## src/rtl/keypad_scan.sv

```systemverilog
// Matrix keypad scanner: drives one column low at a time, debounces the
// synchronized row inputs and reports the accepted key as a code plus a
// one-cycle key_valid pulse. key_down stays high until a debounced release.
//
// Output handshake: key_valid is a single-cycle strobe with no back-pressure
// (there is no ready). key_code and multi_key are valid in the cycle key_valid
// is high and hold their value until the next accepted key or reset.
module keypad_scan #(
  parameter int NUM_COLS     = 4,
  parameter int NUM_ROWS     = 4,
  parameter int SCAN_DIV     = 1000,
  parameter int DEBOUNCE_CNT = 4,
  localparam int CODE_W      = $clog2(NUM_ROWS * NUM_COLS)
) (
  input  logic                clk,
  input  logic                reset,
  input  logic [NUM_ROWS-1:0] kpr,
  output logic [NUM_COLS-1:0] kpc,
  output logic [CODE_W-1:0]   key_code,
  output logic                key_valid,
  output logic                key_down,
  output logic                multi_key
);

  localparam int COL_W = $clog2(NUM_COLS);
  localparam int DIV_W = $clog2(SCAN_DIV);
  localparam logic [NUM_COLS-1:0] KPC_COL0 = {1'b0, {(NUM_COLS-1){1'b1}}};

  typedef enum logic [1:0] {
    ST_SCAN     = 2'd0,
    ST_DEBOUNCE = 2'd1,
    ST_HELD     = 2'd2,
    ST_RELEASE  = 2'd3
  } state_t;

  state_t              state, state_n;
  logic [NUM_ROWS-1:0] kpr_m, kpr_s;
  logic [DIV_W-1:0]    div;
  logic                tick;
  logic [COL_W-1:0]    col, col_n, col_inc;
  logic [3:0]          stab_cnt, stab_n;
  logic [NUM_ROWS-1:0] cap, cap_n;
  logic                accept, release_done;
  logic                all_ones;
  logic [NUM_COLS-1:0] kpc_n;
  logic [CODE_W-1:0]   code_n;
  logic                multi_n;
  int                  row_sel;
  int                  zero_cnt;

  assign tick     = (div == DIV_W'(SCAN_DIV - 1));
  assign all_ones = &kpr_s;
  assign col_inc  = (col == COL_W'(NUM_COLS - 1)) ? '0 : col + COL_W'(1);

  // Two-flop synchronizer for the asynchronous row inputs (idle = all ones).
  always_ff @(posedge clk) begin
    if (reset) begin
      kpr_m <= '1;
      kpr_s <= '1;
    end else begin
      kpr_m <= kpr;
      kpr_s <= kpr_m;
    end
  end

  // Scan-rate divider: free-running 0..SCAN_DIV-1.
  always_ff @(posedge clk) begin
    if (reset) begin
      div <= '0;
    end else if (tick) begin
      div <= '0;
    end else begin
      div <= div + DIV_W'(1);
    end
  end

  // Next-state logic; every transition is gated by tick.
  always_comb begin
    state_n      = state;
    col_n        = col;
    stab_n       = stab_cnt;
    cap_n        = cap;
    accept       = 1'b0;
    release_done = 1'b0;
    if (tick) begin
      case (state)
        ST_SCAN: begin
          if (all_ones) begin
            col_n = col_inc;
          end else begin
            cap_n = kpr_s;
            if (DEBOUNCE_CNT == 1) begin
              state_n = ST_HELD;
              stab_n  = '0;
              accept  = 1'b1;
            end else begin
              state_n = ST_DEBOUNCE;
              stab_n  = 4'd1;
            end
          end
        end
        ST_DEBOUNCE: begin
          if (kpr_s == cap) begin
            if (stab_cnt + 4'd1 == 4'(DEBOUNCE_CNT)) begin
              state_n = ST_HELD;
              stab_n  = '0;
              accept  = 1'b1;
            end else begin
              stab_n = stab_cnt + 4'd1;
            end
          end else begin
            state_n = ST_SCAN;
            stab_n  = '0;
          end
        end
        ST_HELD: begin
          // Only a full release matters here; row changes are ignored.
          if (all_ones) begin
            if (DEBOUNCE_CNT == 1) begin
              state_n      = ST_SCAN;
              stab_n       = '0;
              col_n        = col_inc;
              release_done = 1'b1;
            end else begin
              state_n = ST_RELEASE;
              stab_n  = 4'd1;
            end
          end
        end
        ST_RELEASE: begin
          if (all_ones) begin
            if (stab_cnt + 4'd1 == 4'(DEBOUNCE_CNT)) begin
              state_n      = ST_SCAN;
              stab_n       = '0;
              col_n        = col_inc;
              release_done = 1'b1;
            end else begin
              stab_n = stab_cnt + 4'd1;
            end
          end else begin
            state_n = ST_HELD;
            stab_n  = '0;
          end
        end
        default: begin
          state_n = ST_SCAN;
          stab_n  = '0;
        end
      endcase
    end
  end

  // Key code: lowest pressed row wins; multi_key flags more than one low row.
  always_comb begin
    row_sel  = 0;
    zero_cnt = 0;
    for (int r = NUM_ROWS - 1; r >= 0; r--) begin
      if (!cap_n[r]) begin
        row_sel  = r;
        zero_cnt = zero_cnt + 1;
      end
    end
    code_n  = CODE_W'(row_sel * NUM_COLS + int'(col));
    multi_n = (zero_cnt > 1);
  end

  // One-cold column pattern for the column that will be active next cycle.
  always_comb begin
    kpc_n = '1;
    for (int i = 0; i < NUM_COLS; i++) begin
      kpc_n[i] = (i != (NUM_COLS - 1 - int'(col_n)));
    end
  end

  // FSM state, scan column and debounce bookkeeping.
  always_ff @(posedge clk) begin
    if (reset) begin
      state    <= ST_SCAN;
      col      <= '0;
      stab_cnt <= '0;
      cap      <= '1;
      kpc      <= KPC_COL0;
    end else begin
      state    <= state_n;
      col      <= col_n;
      stab_cnt <= stab_n;
      cap      <= cap_n;
      kpc      <= kpc_n;
    end
  end

  // Registered key reporting outputs.
  always_ff @(posedge clk) begin
    if (reset) begin
      key_valid <= 1'b0;
      key_down  <= 1'b0;
      key_code  <= '0;
      multi_key <= 1'b0;
    end else begin
      key_valid <= accept;
      if (accept) begin
        key_code  <= code_n;
        multi_key <= multi_n;
        key_down  <= 1'b1;
      end else if (release_done) begin
        key_down  <= 1'b0;
      end
    end
  end

endmodule

```

## config.mk

```make
export PLATFORM = asap7
export DESIGN_NAME = keypad_scan
export DESIGN_NICKNAME = d
export VERILOG_FILES = /design/src/rtl/keypad_scan.sv
export SDC_FILE = /design/constraint.sdc
export NUM_CORES = 1
export LEC_CHECK = 0
export BUFFER_PORTS_ARGS = -buffer_cell BUFx3_ASAP7_75t_R
export CORE_MARGIN = 1
export CORE_UTILIZATION = 35
export CORNER = BC
export CTS_BUF_LIST = BUFx4_ASAP7_75t_R
export DETAILED_ROUTE_END_ITERATION = 8
export PLACE_DENSITY_LB_ADDON = 0.15
export SLEW_MARGIN = 5
export SYNTH_ARGS = -nofsm -noshare
export SYNTH_HDL_FRONTEND = slang
export SYNTH_SLANG_ARGS = --single-unit
```

## constraint.sdc

```tcl
# times in ps, capacitances in fF
create_clock -name clk -period 260 [get_ports clk]
set_input_delay 13 -clock clk [delete_from_list [all_inputs] [get_ports clk]]
set_output_delay 13 -clock clk [all_outputs]
set_load 1 [all_outputs]
```

==> results of run 1 <==
## through the flow
stage / power, mW / instances / utilization (%) / hold WS (ps) / cell area, sq um
floorplan: 0.273 / 219 / - / 17.6 / 29.7
global placement: 0.277 / 296 / 39.8 / 28.3 / 32.6
detailed placement: 0.277 / 296 / 39.8 / 28.3 / 32.6
CTS: 0.420 / 318 / 42.0 / 1.81 / 34.4
global route: 0.427 / 318 / 42.0 / 3.08 / 34.4
finish: 0.416 / 318 / 42.0 / 3.23 / 34.4
## power groups by stage
| stage | clock network (mW) | registers, mW | logic [mW] |
|---|---|---|---|
| after floorplan | 0 | 0.252 | 0.0211 |
| after global placement | 0 | 0.252 | 0.0259 |
| after detailed placement | 0 | 0.252 | 0.0258 |
| after CTS | 0.147 | 0.242 | 0.0303 |
| after global routing | 0.153 | 0.242 | 0.0317 |
| final | 0.143 | 0.242 | 0.0303 |
## registers in the layout, summed over array words and instances (netlist names)
| register | cells |
|---|---|
| key_code | 4 |
| kpr_m | 4 |
| multi_key | 1 |
| kpc | 4 |
| div | 10 |
| col | 2 |
| stab_cnt | 4 |
| key_valid | 1 |
| key_down | 1 |
| state | 2 |
| cap | 4 |
| kpr_s | 4 |
## how the worst min path moves through the flow
| stage | startpoint | endpoint | cells past startpoint |
|---|---|---|---|
| floorplan | kpr[0] | kpr_m[0]$_SDFF_PP1_ | 1 |
| global placement | kpr[2] | kpr_m[2]$_SDFF_PP1_ | 2 |
| detailed placement | kpr[1] | kpr_m[1]$_SDFF_PP1_ | 2 |
| CTS | reset | stab_cnt[0]$_SDFFE_PP0P_ | 3 |
| global route | reset | stab_cnt[0]$_SDFFE_PP0P_ | 3 |
| finish | reset | col[1]$_SDFF_PP0_ | 3 |
## cell families (layout without fill, tap and decap cells)
kind of cell | after synthesis | in the layout | share of synthesized area, %
compound gates | 39 | 39 | 16.1
xor+xnor | 8 | 8 | 4.37
fa+ha+maj | 2 | 2 | 0.884
buf+inv | 36 | 69 | 7.07
flops | 41 | 41 | 40.3
simple gates | 93 | 93 | 31.3
## worst register-to-register path: cells and delay by family, from the launching register on
family | cells | stage delay (ps)
and+or+nand+nor | 3 | 115
DFF | 1 | 48
AOI/OAI and AO/OA | 3 | 44
buffers and inverters | 1 | 22
## metal layers
layer,track usage (%),vias to the layer above,share of wire (%)
M2,11.7,1005,45
M7,0,-,0
M5,1.64,0,2.3
M1,-,802,-
M4,2.23,12,6.4
M6,0,0,0
M3,9.53,54,46
## final cells by class
cell class / instances / area share [%]
repair buffers: 36 / 8.57
well taps: 66 / 5.60
flip-flops and latches: 41 / 34.8
clock buffers: 5 / 1.48
inverters: 25 / 3.31
multi-input cells: 142 / 45.5
clock inverters: 3 / 0.764
## synthesized netlist by cell type (2+ instances only)
library cell / n / area [sq um]
OR3x4_ASAP7_75t_R: 2 / 0.262
OAI21x1_ASAP7_75t_R: 9 / 1.05
OR5x1_ASAP7_75t_R: 2 / 0.233
OR2x2_ASAP7_75t_R: 11 / 0.962
DFFHQNx1_ASAP7_75t_R: 41 / 12.0
OR4x2_ASAP7_75t_R: 4 / 0.467
BUFx2_ASAP7_75t_R: 8 / 0.583
OA211x2_ASAP7_75t_R: 5 / 0.583
INVx1_ASAP7_75t_R: 24 / 1.05
XNOR2x2_ASAP7_75t_R: 3 / 0.481
AND3x1_ASAP7_75t_R: 11 / 0.962
BUFx6f_ASAP7_75t_R: 2 / 0.292
AOI21x1_ASAP7_75t_R: 2 / 0.233
OR4x1_ASAP7_75t_R: 8 / 0.816
AND2x2_ASAP7_75t_R: 6 / 0.525
OA21x2_ASAP7_75t_R: 10 / 1.02
AO21x1_ASAP7_75t_R: 4 / 0.350
MAJx2_ASAP7_75t_R: 2 / 0.262
NAND3x1_ASAP7_75t_R: 2 / 0.321
NAND2x1_ASAP7_75t_R: 17 / 1.49
AO32x1_ASAP7_75t_R: 2 / 0.233
XOR2x2_ASAP7_75t_R: 4 / 0.642
NOR2x1_ASAP7_75t_R: 14 / 1.22
AND4x1_ASAP7_75t_R: 3 / 0.306
OR3x1_ASAP7_75t_R: 6 / 0.525
OR3x2_ASAP7_75t_R: 2 / 0.204
## timing repair
action | in CTS | in global routing
setup buffers | 0 | 0
hold endpoints to repair | 10 | 0
hold buffers | 14 | 0
==> impl_metrics.prom, run 1 <==
# TYPE chip_impl_metric gauge
chip_impl_info{name="final_common_cell",value="DFFHQNx1_ASAP7_75t_R"} 1
chip_impl_metric{name="drv_cap",unit=""} 0
chip_impl_metric{name="grt_remaining_overflow",unit=""} 0
chip_impl_metric{name="p_sw_share",unit="%"} 25.6
chip_impl_metric{name="die_height",unit="um"} 11.2
chip_impl_info{name="regToRegStartpoint",value="div[0]$_SDFF_PP0_"} 1
chip_impl_metric{name="boundaryPins",unit=""} 17
chip_impl_metric{name="fp.coreArea",unit="sq um"} 81.8
chip_impl_metric{name="netSwitchingPower",unit="mW"} 0.107
chip_impl_metric{name="share_seq_of_total_power",unit="%"} 58.3
chip_impl_info{name="run_status",value="completed"} 1
chip_impl_info{name="critPathKind",value="register to register"} 1
chip_impl_metric{name="worst_path_largest_cell_delay",unit="ps"} 48
chip_impl_info{name="most_used_dff_post_synth",value="DFFHQNx1_ASAP7_75t_R"} 1
chip_impl_metric{name="post_synth_instance_area",unit="sq um"} 29.7
chip_impl_metric{name="via_count",unit=""} 1873
chip_impl_metric{name="worst_skew_pair.late_latency",unit="ps"} 44
chip_impl_metric{name="setup_viol_count_final",unit=""} 0
chip_impl_info{name="path_delay_family",value="simple AND/OR/NAND/NOR gates"} 1
chip_impl_metric{name="mapped_avg_cell_area",unit="sq um"} 0.136
chip_impl_metric{name="internal-power",unit="mW"} 0.309
chip_impl_metric{name="worst_clock_skew",unit="ps"} 3.54
chip_impl_metric{name="comb_power_share",unit="%"} 7.3
chip_impl_metric{name="grt_usage",unit="%"} 5.12
chip_impl_metric{name="global_route_wire_length_before_repair",unit="um"} 812
chip_impl_metric{name="gp_routability_congestion",unit=""} 0.504
chip_impl_metric{name="detailedRoute.firstPassIterationCount",unit=""} 3
chip_impl_metric{name="io_buffers",unit=""} 16
chip_impl_metric{name="htree_levels",unit=""} 2
chip_impl_info{name="cp_cell_sequence",value="OR3x2, OR5x1, BUFx3, OR5x1, OA21x2, AOI21x1, OA211x2"} 1
chip_impl_metric{name="timing.critical_path.buf_inv",unit=""} 1
chip_impl_metric{name="report.final.hold_viol_count",unit=""} 0
chip_impl_metric{name="timing.reg2reg.worst_path_depth",unit=""} 7
chip_impl_metric{name="achievable-frequency",unit="MHz"} 4250
chip_impl_metric{name="critical_path_peak_fanout",unit=""} 7
chip_impl_metric{name="total_leakage_power",unit="nW"} 22.6
chip_impl_metric{name="synth.ff_latch_count",unit=""} 41
chip_impl_metric{name="antenna-diode-count",unit=""} 0
chip_impl_metric{name="slew_viol_final",unit=""} 0
chip_impl_metric{name="post_synth_inst_count",unit=""} 219
chip_impl_info{name="endpoint",value="key_code[3]$_SDFFE_PP0P_"} 1
chip_impl_metric{name="detail-route-antenna-nets",unit=""} 0
chip_impl_metric{name="seqCellArea",unit="sq um"} 12.0
chip_impl_info{name="worst_setup_path_start",value="div[0]$_SDFF_PP0_"} 1
chip_impl_metric{name="synth_warnings",unit=""} 1
chip_impl_metric{name="via_count_of_the_first_global_routing_pass",unit=""} 1821
chip_impl_info{name="rsz_0062_raised_after_global_routing",value="false"} 1
chip_impl_metric{name="pin_count_of_the_biggest_net_entering_global_routing",unit=""} 19
chip_impl_metric{name="fp.dieW",unit="um"} 11.2
chip_impl_metric{name="wl_m2",unit="um"} 216
chip_impl_metric{name="synth.yosys.seq_area_share",unit="%"} 40.3
chip_impl_metric{name="fillerInstances",unit=""} 400
chip_impl_metric{name="initial_core_util",unit="%"} 36.3
chip_impl_metric{name="p_clk_share",unit="%"} 34.4
chip_impl_metric{name="preCtsSetupSlack",unit="ps"} 21.3
chip_impl_info{name="critical-path-slowest-cell",value="DFFHQNx1_ASAP7_75t_R"} 1
chip_impl_metric{name="die_area",unit="sq um"} 126
chip_impl_metric{name="fin_nets",unit=""} 257
chip_impl_metric{name="place_hpwl",unit="um"} 362
chip_impl_info{name="worstHoldPathType",value="input pin to register"} 1
chip_impl_info{name="setup.worst_path.end_class",value="register"} 1
chip_impl_metric{name="tightestPinTransition",unit="ps"} 85.3
chip_impl_metric{name="wl",unit="um"} 483
chip_impl_info{name="clockRootBuffer",value="BUFx4_ASAP7_75t_R"} 1
chip_impl_metric{name="remaining_drc_errors",unit=""} 0
chip_impl_metric{name="cp.required",unit="ps"} 297
chip_impl_metric{name="synth.net_count",unit=""} 225
chip_impl_metric{name="detailed_route_vias_per_instance",unit=""} 5.89
chip_impl_metric{name="power_density",unit="mW/mm^2"} 12100
chip_impl_metric{name="postCtsResizedCells",unit=""} 0
chip_impl_info{name="critPathLaunchType",value="register"} 1
chip_impl_info{name="cts_tree",value="built"} 1
chip_impl_metric{name="relSlewSlack",unit="%"} 73.3
chip_impl_metric{name="clkSinkCount",unit=""} 41
chip_impl_info{name="r2r-end",value="key_code[3]$_SDFFE_PP0P_"} 1
chip_impl_metric{name="finalCriticalPeriod",unit="ps"} 235
chip_impl_metric{name="async_flop_share",unit="%"} 0
chip_impl_metric{name="cts.reportedPaths.clkPinSlew",unit="ps"} 20
chip_impl_metric{name="drive_above_1_share",unit="%"} 40.1
chip_impl_metric{name="fp-row-count",unit=""} 33
chip_impl_metric{name="m3_length",unit="um"} 224
chip_impl_metric{name="synth_cell_types",unit=""} 41
chip_impl_metric{name="timing.reg2reg.setup_slack",unit="ps"} 25
chip_impl_metric{name="multi_input_comb_area",unit="sq um"} 15.6
chip_impl_metric{name="max-clock-path-buffers",unit=""} 2
chip_impl_metric{name="drt_first_iter_violations",unit=""} 48
chip_impl_metric{name="critical_path_arrival",unit="ps"} 272
chip_impl_metric{name="cts_buffers",unit=""} 5
chip_impl_metric{name="cp_num_cells",unit=""} 7
chip_impl_metric{name="vdd.ir_drop.worst",unit="V"} 0.00267
chip_impl_metric{name="avgRoutedWirePerCell",unit="um"} 1.52
chip_impl_metric{name="worst_slack",unit="ps"} 24.8
chip_impl_info{name="final_cell_mix",value="DFFHQNx1_ASAP7_75t_R, INVx1_ASAP7_75t_R, BUFx3_ASAP7_75t_R"} 1
chip_impl_metric{name="areaGrowthSynthToFinish",unit="%"} 15.8
chip_impl_info{name="cp_common_cell",value="OR5x1_ASAP7_75t_R"} 1
chip_impl_metric{name="setup_tns",unit="ps"} 0
chip_impl_metric{name="fin_crit_sh",unit="%"} 90.5
chip_impl_metric{name="dr_wl_m4",unit="um"} 31
(Power assumes the default switching activity.)
==> run 2: changes to the inputs <==
--- a/config.mk
+++ b/config.mk
@@ -7,7 +7,7 @@
 export LEC_CHECK = 0
 export BUFFER_PORTS_ARGS = -buffer_cell BUFx3_ASAP7_75t_R
 export CORE_MARGIN = 1
-export CORE_UTILIZATION = 35
+export CORE_UTILIZATION = 30
 export CORNER = BC
 export CTS_BUF_LIST = BUFx4_ASAP7_75t_R
 export DETAILED_ROUTE_END_ITERATION = 8
==> impl_metrics.prom, run 2 (synthesis results as in run 1) <==
# TYPE chip_impl_metric gauge
chip_impl_metric{name="seqCellArea",unit="sq um"} 12.0
chip_impl_info{name="critPathKind",value="register to register"} 1
chip_impl_info{name="regToRegStartpoint",value="div[1]$_SDFF_PP0_"} 1
chip_impl_metric{name="fin_crit_sh",unit="%"} 89.9
chip_impl_info{name="clockRootBuffer",value="BUFx4_ASAP7_75t_R"} 1
chip_impl_metric{name="die_height",unit="um"} 11.9
chip_impl_metric{name="avgRoutedWirePerCell",unit="um"} 1.54
chip_impl_metric{name="fp.dieW",unit="um"} 11.9
chip_impl_metric{name="hold-path-cell-count",unit=""} 3
chip_impl_metric{name="areaGrowthSynthToFinish",unit="%"} 16.6
chip_impl_metric{name="detailed_route_vias_per_instance",unit=""} 5.85
chip_impl_metric{name="vdd.ir_drop.worst",unit="V"} 0.00252
chip_impl_metric{name="largest_register_ff_count",unit=""} 10
chip_impl_metric{name="pin_count_of_the_biggest_net_entering_global_routing",unit=""} 19
chip_impl_metric{name="timing.reg2reg.setup_slack",unit="ps"} 26
chip_impl_metric{name="gp_routability_congestion",unit=""} 0.517
chip_impl_info{name="worstHoldPathType",value="input pin to register"} 1
chip_impl_metric{name="setup_viol_count_final",unit=""} 0
chip_impl_metric{name="cp.required",unit="ps"} 296
chip_impl_metric{name="clkSinkCount",unit=""} 41
chip_impl_metric{name="boundaryPins",unit=""} 17
chip_impl_metric{name="critical_path_arrival",unit="ps"} 270
chip_impl_metric{name="antenna-diode-count",unit=""} 0
chip_impl_info{name="r2r-end",value="kpc[1]$_SDFF_PP1_"} 1
chip_impl_metric{name="drt_first_iter_violations",unit=""} 31
chip_impl_metric{name="drive_above_1_share",unit="%"} 40.3
chip_impl_metric{name="detail-route-antenna-nets",unit=""} 0
chip_impl_metric{name="cts.reportedPaths.clkPinSlew",unit="ps"} 19
chip_impl_metric{name="via_count_of_the_first_global_routing_pass",unit=""} 1800
chip_impl_metric{name="remaining_drc_errors",unit=""} 0
chip_impl_metric{name="global_route_wire_length_before_repair",unit="um"} 837
chip_impl_metric{name="post_cts_setup_buffers",unit=""} 0
chip_impl_metric{name="htree_levels",unit=""} 2
chip_impl_metric{name="fillerInstances",unit=""} 470
chip_impl_metric{name="io_buffers",unit=""} 16
chip_impl_info{name="rsz_0062_raised_after_global_routing",value="false"} 1
chip_impl_metric{name="timing.reg2reg.worst_path_depth",unit=""} 6
chip_impl_metric{name="max-clock-path-buffers",unit=""} 2
chip_impl_metric{name="fp-row-count",unit=""} 36
chip_impl_info{name="holdPathEnd",value="col[1]$_SDFF_PP0_"} 1
chip_impl_metric{name="grt_usage",unit="%"} 4.64
chip_impl_metric{name="final_core_util",unit="%"} 36.0
chip_impl_metric{name="detailedRoute.firstPassIterationCount",unit=""} 3
chip_impl_metric{name="tightestPinTransition",unit="ps"} 83.3
chip_impl_info{name="hp-start",value="reset"} 1
chip_impl_metric{name="via_count",unit=""} 1901
chip_impl_info{name="run_status",value="completed"} 1
chip_impl_metric{name="slew_viol_final",unit=""} 0
chip_impl_info{name="register_ranked_first_by_flip_flop_count",value="div"} 1
chip_impl_info{name="cts_tree",value="built"} 1
chip_impl_metric{name="cts_buffers",unit=""} 5
chip_impl_metric{name="worst_clock_skew",unit="ps"} 2.73
chip_impl_info{name="critPathLaunchType",value="register"} 1
chip_impl_metric{name="place_hpwl",unit="um"} 361
chip_impl_metric{name="total_leakage_power",unit="nW"} 22.7
chip_impl_metric{name="worst_skew_pair.late_latency",unit="ps"} 42
chip_impl_metric{name="preCtsSetupSlack",unit="ps"} 22.3
chip_impl_info{name="setup.worst_path.end_class",value="register"} 1
chip_impl_metric{name="critical_path_peak_fanout",unit=""} 7
chip_impl_metric{name="finalCriticalPeriod",unit="ps"} 234
chip_impl_metric{name="fp.coreArea",unit="sq um"} 96.1
chip_impl_info{name="final_cell_mix",value="DFFHQNx1_ASAP7_75t_R, INVx1_ASAP7_75t_R, BUFx3_ASAP7_75t_R"} 1
chip_impl_metric{name="worst_slack",unit="ps"} 26.2
chip_impl_metric{name="setup_tns",unit="ps"} 0
chip_impl_metric{name="wl",unit="um"} 501
chip_impl_metric{name="relSlewSlack",unit="%"} 74.0
chip_impl_metric{name="grt_remaining_overflow",unit=""} 0
chip_impl_metric{name="die_area",unit="sq um"} 143
chip_impl_metric{name="power_density",unit="mW/mm^2"} 11700
chip_impl_metric{name="achievable-frequency",unit="MHz"} 4280
chip_impl_metric{name="multi_input_comb_area",unit="sq um"} 15.6
chip_impl_metric{name="drv_cap",unit=""} 0
chip_impl_metric{name="report.final.hold_viol_count",unit=""} 0
chip_impl_info{name="final_common_cell",value="DFFHQNx1_ASAP7_75t_R"} 1
chip_impl_metric{name="initial_core_util",unit="%"} 30.9
chip_impl_metric{name="fin_nets",unit=""} 259
## run 2: timing repair
item	4_1_cts	5_1_grt
hold endpoints to repair	10	0
gates resized for setup	0	0
hold buffers	14	0
## run 2: metrics by stage
stage	instance area [sq um]	std cells	total power [mW]	hold WS, ps
after detailed placement	32.9	304	0.278	28.4
final	34.6	325	0.404	3.64
after CTS	34.6	325	0.408	2.65
after floorplan	29.7	219	0.273	17.6
after global routing	34.6	325	0.414	3.56
after global placement	32.9	304	0.278	28.2
## run 2: worst max path at each step
stage / endpoint / startpoint / cells past startpoint
global route: kpc[1]$_SDFF_PP1_ / div[1]$_SDFF_PP0_ / 6
CTS: kpc[1]$_SDFF_PP1_ / div[1]$_SDFF_PP0_ / 6
detailed placement: kpc[1]$_SDFF_PP1_ / div[1]$_SDFF_PP0_ / 6
global placement: kpc[1]$_SDFF_PP1_ / div[1]$_SDFF_PP0_ / 6
finish: kpc[1]$_SDFF_PP1_ / div[1]$_SDFF_PP0_ / 6
floorplan: kpc[1]$_SDFF_PP1_ / div[0]$_SDFF_PP0_ / 7
## run 2: critical path, cell delays in order (launching register included)
cell                  delay [ps]
DFFHQNx1_ASAP7_75t_R          45
OR3x2_ASAP7_75t_R             28
OR5x1_ASAP7_75t_R             56
OR4x1_ASAP7_75t_R             38
NOR2x2_ASAP7_75t_R            14
XOR2x1_ASAP7_75t_R            26
OR3x2_ASAP7_75t_R             18
## run 2: where the power goes
| part | switching (mW) | total (mW) | leakage [nW] | internal [mW] |
|---|---|---|---|---|
| registers | 0.00247 | 0.242 | 6.22 | 0.240 |
| logic | 0.0154 | 0.0316 | 16.0 | 0.0162 |
| clock network | 0.0806 | 0.131 | 0.478 | 0.0500 |
## run 2: final cells by class
type / count / area share (%)
Clock buffer: 5 / 1.47
Clock inverter: 2 / 0.421
Inverter: 25 / 3.29
Multi-Input combinational cell: 142 / 45.2
Sequential cell: 41 / 34.6
Tap cell: 72 / 6.07
Timing Repair Buffer: 38 / 9.02
## run 2: layer usage
metal  wire, um  vias up  global-route usage [%]
M3          247       60                    9.26
M7            0        -                       0
M2          218     1025                    10.4
M4           25       11                    1.81
M1            -      805                       -
M6            0        0                       0
M5           10        0                    1.22
==> run 3: changes to the inputs <==
--- a/config.mk
+++ b/config.mk
@@ -9,7 +9,6 @@
 export CORE_MARGIN = 1
 export CORE_UTILIZATION = 30
 export CORNER = BC
-export CTS_BUF_LIST = BUFx4_ASAP7_75t_R
 export DETAILED_ROUTE_END_ITERATION = 8
 export PLACE_DENSITY_LB_ADDON = 0.15
 export SLEW_MARGIN = 5
==> impl_metrics.prom, run 3 (synthesis results as in run 1) <==
# TYPE chip_impl_metric gauge
chip_impl_metric{name="hold_slack",unit="ps"} 4.96
chip_impl_metric{name="clkSinkCount",unit=""} 41
chip_impl_info{name="final_common_cell",value="DFFHQNx1_ASAP7_75t_R"} 1
chip_impl_metric{name="seqCellArea",unit="sq um"} 12.0
chip_impl_metric{name="cp.required",unit="ps"} 293
chip_impl_metric{name="final_cell_area",unit="sq um"} 34.9
chip_impl_metric{name="power_density",unit="mW/mm^2"} 12600
chip_impl_metric{name="place_hpwl",unit="um"} 361
chip_impl_metric{name="die_height",unit="um"} 11.9
chip_impl_metric{name="wl",unit="um"} 498
chip_impl_metric{name="drive_above_1_share",unit="%"} 40.3
chip_impl_metric{name="setup_tns",unit="ps"} 0
chip_impl_info{name="setup.worst_path.end_class",value="register"} 1
chip_impl_info{name="rsz_0062_raised_after_global_routing",value="false"} 1
chip_impl_metric{name="global_route_wire_length_before_repair",unit="um"} 832
chip_impl_metric{name="post_cts_setup_buffers",unit=""} 0
chip_impl_metric{name="htree_levels",unit=""} 2
chip_impl_info{name="critPathKind",value="register to register"} 1
chip_impl_metric{name="areaGrowthSynthToFinish",unit="%"} 17.4
chip_impl_metric{name="total_leakage_power",unit="nW"} 23.0
chip_impl_info{name="register_ranked_first_by_flip_flop_count",value="div"} 1
chip_impl_metric{name="worst_skew_pair.late_latency",unit="ps"} 40
chip_impl_metric{name="grt_usage",unit="%"} 4.60
chip_impl_metric{name="final_core_util",unit="%"} 36.3
chip_impl_metric{name="dp.cells",unit=""} 304
chip_impl_metric{name="avgRoutedWirePerCell",unit="um"} 1.53
chip_impl_metric{name="detailed_route_vias_per_instance",unit=""} 5.75
chip_impl_metric{name="die_area",unit="sq um"} 143
chip_impl_metric{name="worst_slack",unit="ps"} 23.8
chip_impl_info{name="worstHoldPathType",value="input pin to register"} 1
chip_impl_metric{name="report.final.hold_viol_count",unit=""} 0
chip_impl_metric{name="detailedRoute.firstPassIterationCount",unit=""} 2
chip_impl_info{name="path_delay_family",value="simple AND/OR/NAND/NOR gates"} 1
chip_impl_info{name="cp_common_cell",value="OR3x2_ASAP7_75t_R"} 1
chip_impl_metric{name="final-instance-count-excl-fill",unit=""} 325
chip_impl_metric{name="multi_input_comb_area",unit="sq um"} 15.6
chip_impl_metric{name="remaining_drc_errors",unit=""} 0
chip_impl_metric{name="fin_nets",unit=""} 259
chip_impl_info{name="critical-path-slowest-cell",value="OR5x1_ASAP7_75t_R"} 1
chip_impl_metric{name="initial_core_util",unit="%"} 30.9
chip_impl_metric{name="dpl-instance-area",unit="sq um"} 32.9
chip_impl_metric{name="largest_register_ff_count",unit=""} 10
chip_impl_metric{name="via_count_of_the_first_global_routing_pass",unit=""} 1803
chip_impl_metric{name="fillerInstances",unit=""} 470
chip_impl_metric{name="relSlewSlack",unit="%"} 74.4
chip_impl_metric{name="timing.critical_path.buf_inv",unit=""} 0
chip_impl_metric{name="setup_viol_count_final",unit=""} 0
chip_impl_info{name="final_cell_mix",value="DFFHQNx1_ASAP7_75t_R, INVx1_ASAP7_75t_R, BUFx3_ASAP7_75t_R"} 1
chip_impl_metric{name="via_count",unit=""} 1868
chip_impl_metric{name="tightestPinTransition",unit="ps"} 81.9
chip_impl_metric{name="antenna-diode-count",unit=""} 0
chip_impl_metric{name="preCtsSetupSlack",unit="ps"} 22.3
chip_impl_info{name="cts_tree",value="built"} 1
chip_impl_metric{name="drt_first_iter_violations",unit=""} 37
chip_impl_info{name="run_status",value="completed"} 1
chip_impl_metric{name="finalCriticalPeriod",unit="ps"} 236
chip_impl_metric{name="fp-row-count",unit=""} 36
chip_impl_metric{name="total_power",unit="mW"} 0.440
chip_impl_metric{name="boundaryPins",unit=""} 17
chip_impl_metric{name="detail-route-antenna-nets",unit=""} 0
chip_impl_metric{name="vdd.ir_drop.worst",unit="V"} 0.00323
chip_impl_metric{name="worst_clock_skew",unit="ps"} 3.79
chip_impl_metric{name="achievable-frequency",unit="MHz"} 4230
chip_impl_metric{name="grt_remaining_overflow",unit=""} 0
chip_impl_metric{name="fin_crit_sh",unit="%"} 90.8
chip_impl_metric{name="pin_count_of_the_biggest_net_entering_global_routing",unit=""} 19
chip_impl_info{name="critPathLaunchType",value="register"} 1
chip_impl_info{name="cp_cell_sequence",value="OR3x2, OR5x1, OR4x1, NOR2x2, XOR2x1, OR3x2"} 1
chip_impl_metric{name="critical_path_peak_fanout",unit=""} 7
chip_impl_metric{name="gp_routability_congestion",unit=""} 0.517
chip_impl_metric{name="drv_cap",unit=""} 0
chip_impl_metric{name="worst_path_largest_cell_delay",unit="ps"} 56
chip_impl_info{name="clockRootBuffer",value="BUFx2_ASAP7_75t_R"} 1
chip_impl_metric{name="slew_viol_final",unit=""} 0
chip_impl_metric{name="io_buffers",unit=""} 16
chip_impl_metric{name="cts_buffers",unit=""} 5
chip_impl_metric{name="max-clock-path-buffers",unit=""} 2
chip_impl_metric{name="cts.reportedPaths.clkPinSlew",unit="ps"} 29
chip_impl_metric{name="critical_path_arrival",unit="ps"} 269
chip_impl_metric{name="fp.dieW",unit="um"} 11.9
chip_impl_metric{name="fp.coreArea",unit="sq um"} 96.1
## run 3: cell count changes in the layout (fill, tap and decap cells not counted), sizes merged
cell  previous run  this run
BUF             43        45
INV             27        25
## run 3: worst min-delay path, cell delays in order
cell	delay [ps]
BUFx2_ASAP7_75t_R	10
BUFx3_ASAP7_75t_R	22
NOR2x1_ASAP7_75t_R	12
## run 3: what timing repair did
action	CTS	global route
resized for setup	0	0
endpoints found under the hold margin	10	0
hold buffers	14	0
## run 3: routing by layer
metal  track usage, %  up-vias  routed length [um]
M3               9.15       45                 244
M5               1.13        0                  10
M2               10.4     1007                 220
M6                  0        0                   0
M1                  -      805                   -
M4               1.81       11                  24
M7                  0        -                   0
## run 3: worst paths after layout
check | startpoint | endpoint | slack [ps] | cells past startpoint
max | div[1]$_SDFF_PP0_ | kpc[1]$_SDFF_PP1_ | 24 | 6
min | reset | col[1]$_SDFF_PP0_ | 5 | 3
min reg2reg | kpr_m[3]$_SDFF_PP1_ | kpr_s[3]$_SDFF_PP1_ | 31 | 1
max reg2reg | div[1]$_SDFF_PP0_ | kpc[1]$_SDFF_PP1_ | 24 | 6
## run 3: cell type report
cell class,instances,share of cell area (%)
flip-flops and latches,41,34.3
inverters,25,3.26
repair buffers,38,8.95
clock buffers,7,2.63
well taps,72,6.02
multi-input cells,142,44.8
## run 3: power breakdown
part | switching, mW | total, mW | internal [mW]
logic | 0.0153 | 0.0315 | 0.0162
registers | 0.00247 | 0.242 | 0.239
clock network | 0.0801 | 0.166 | 0.0864
total | 0.0978 | 0.440 | 0.342
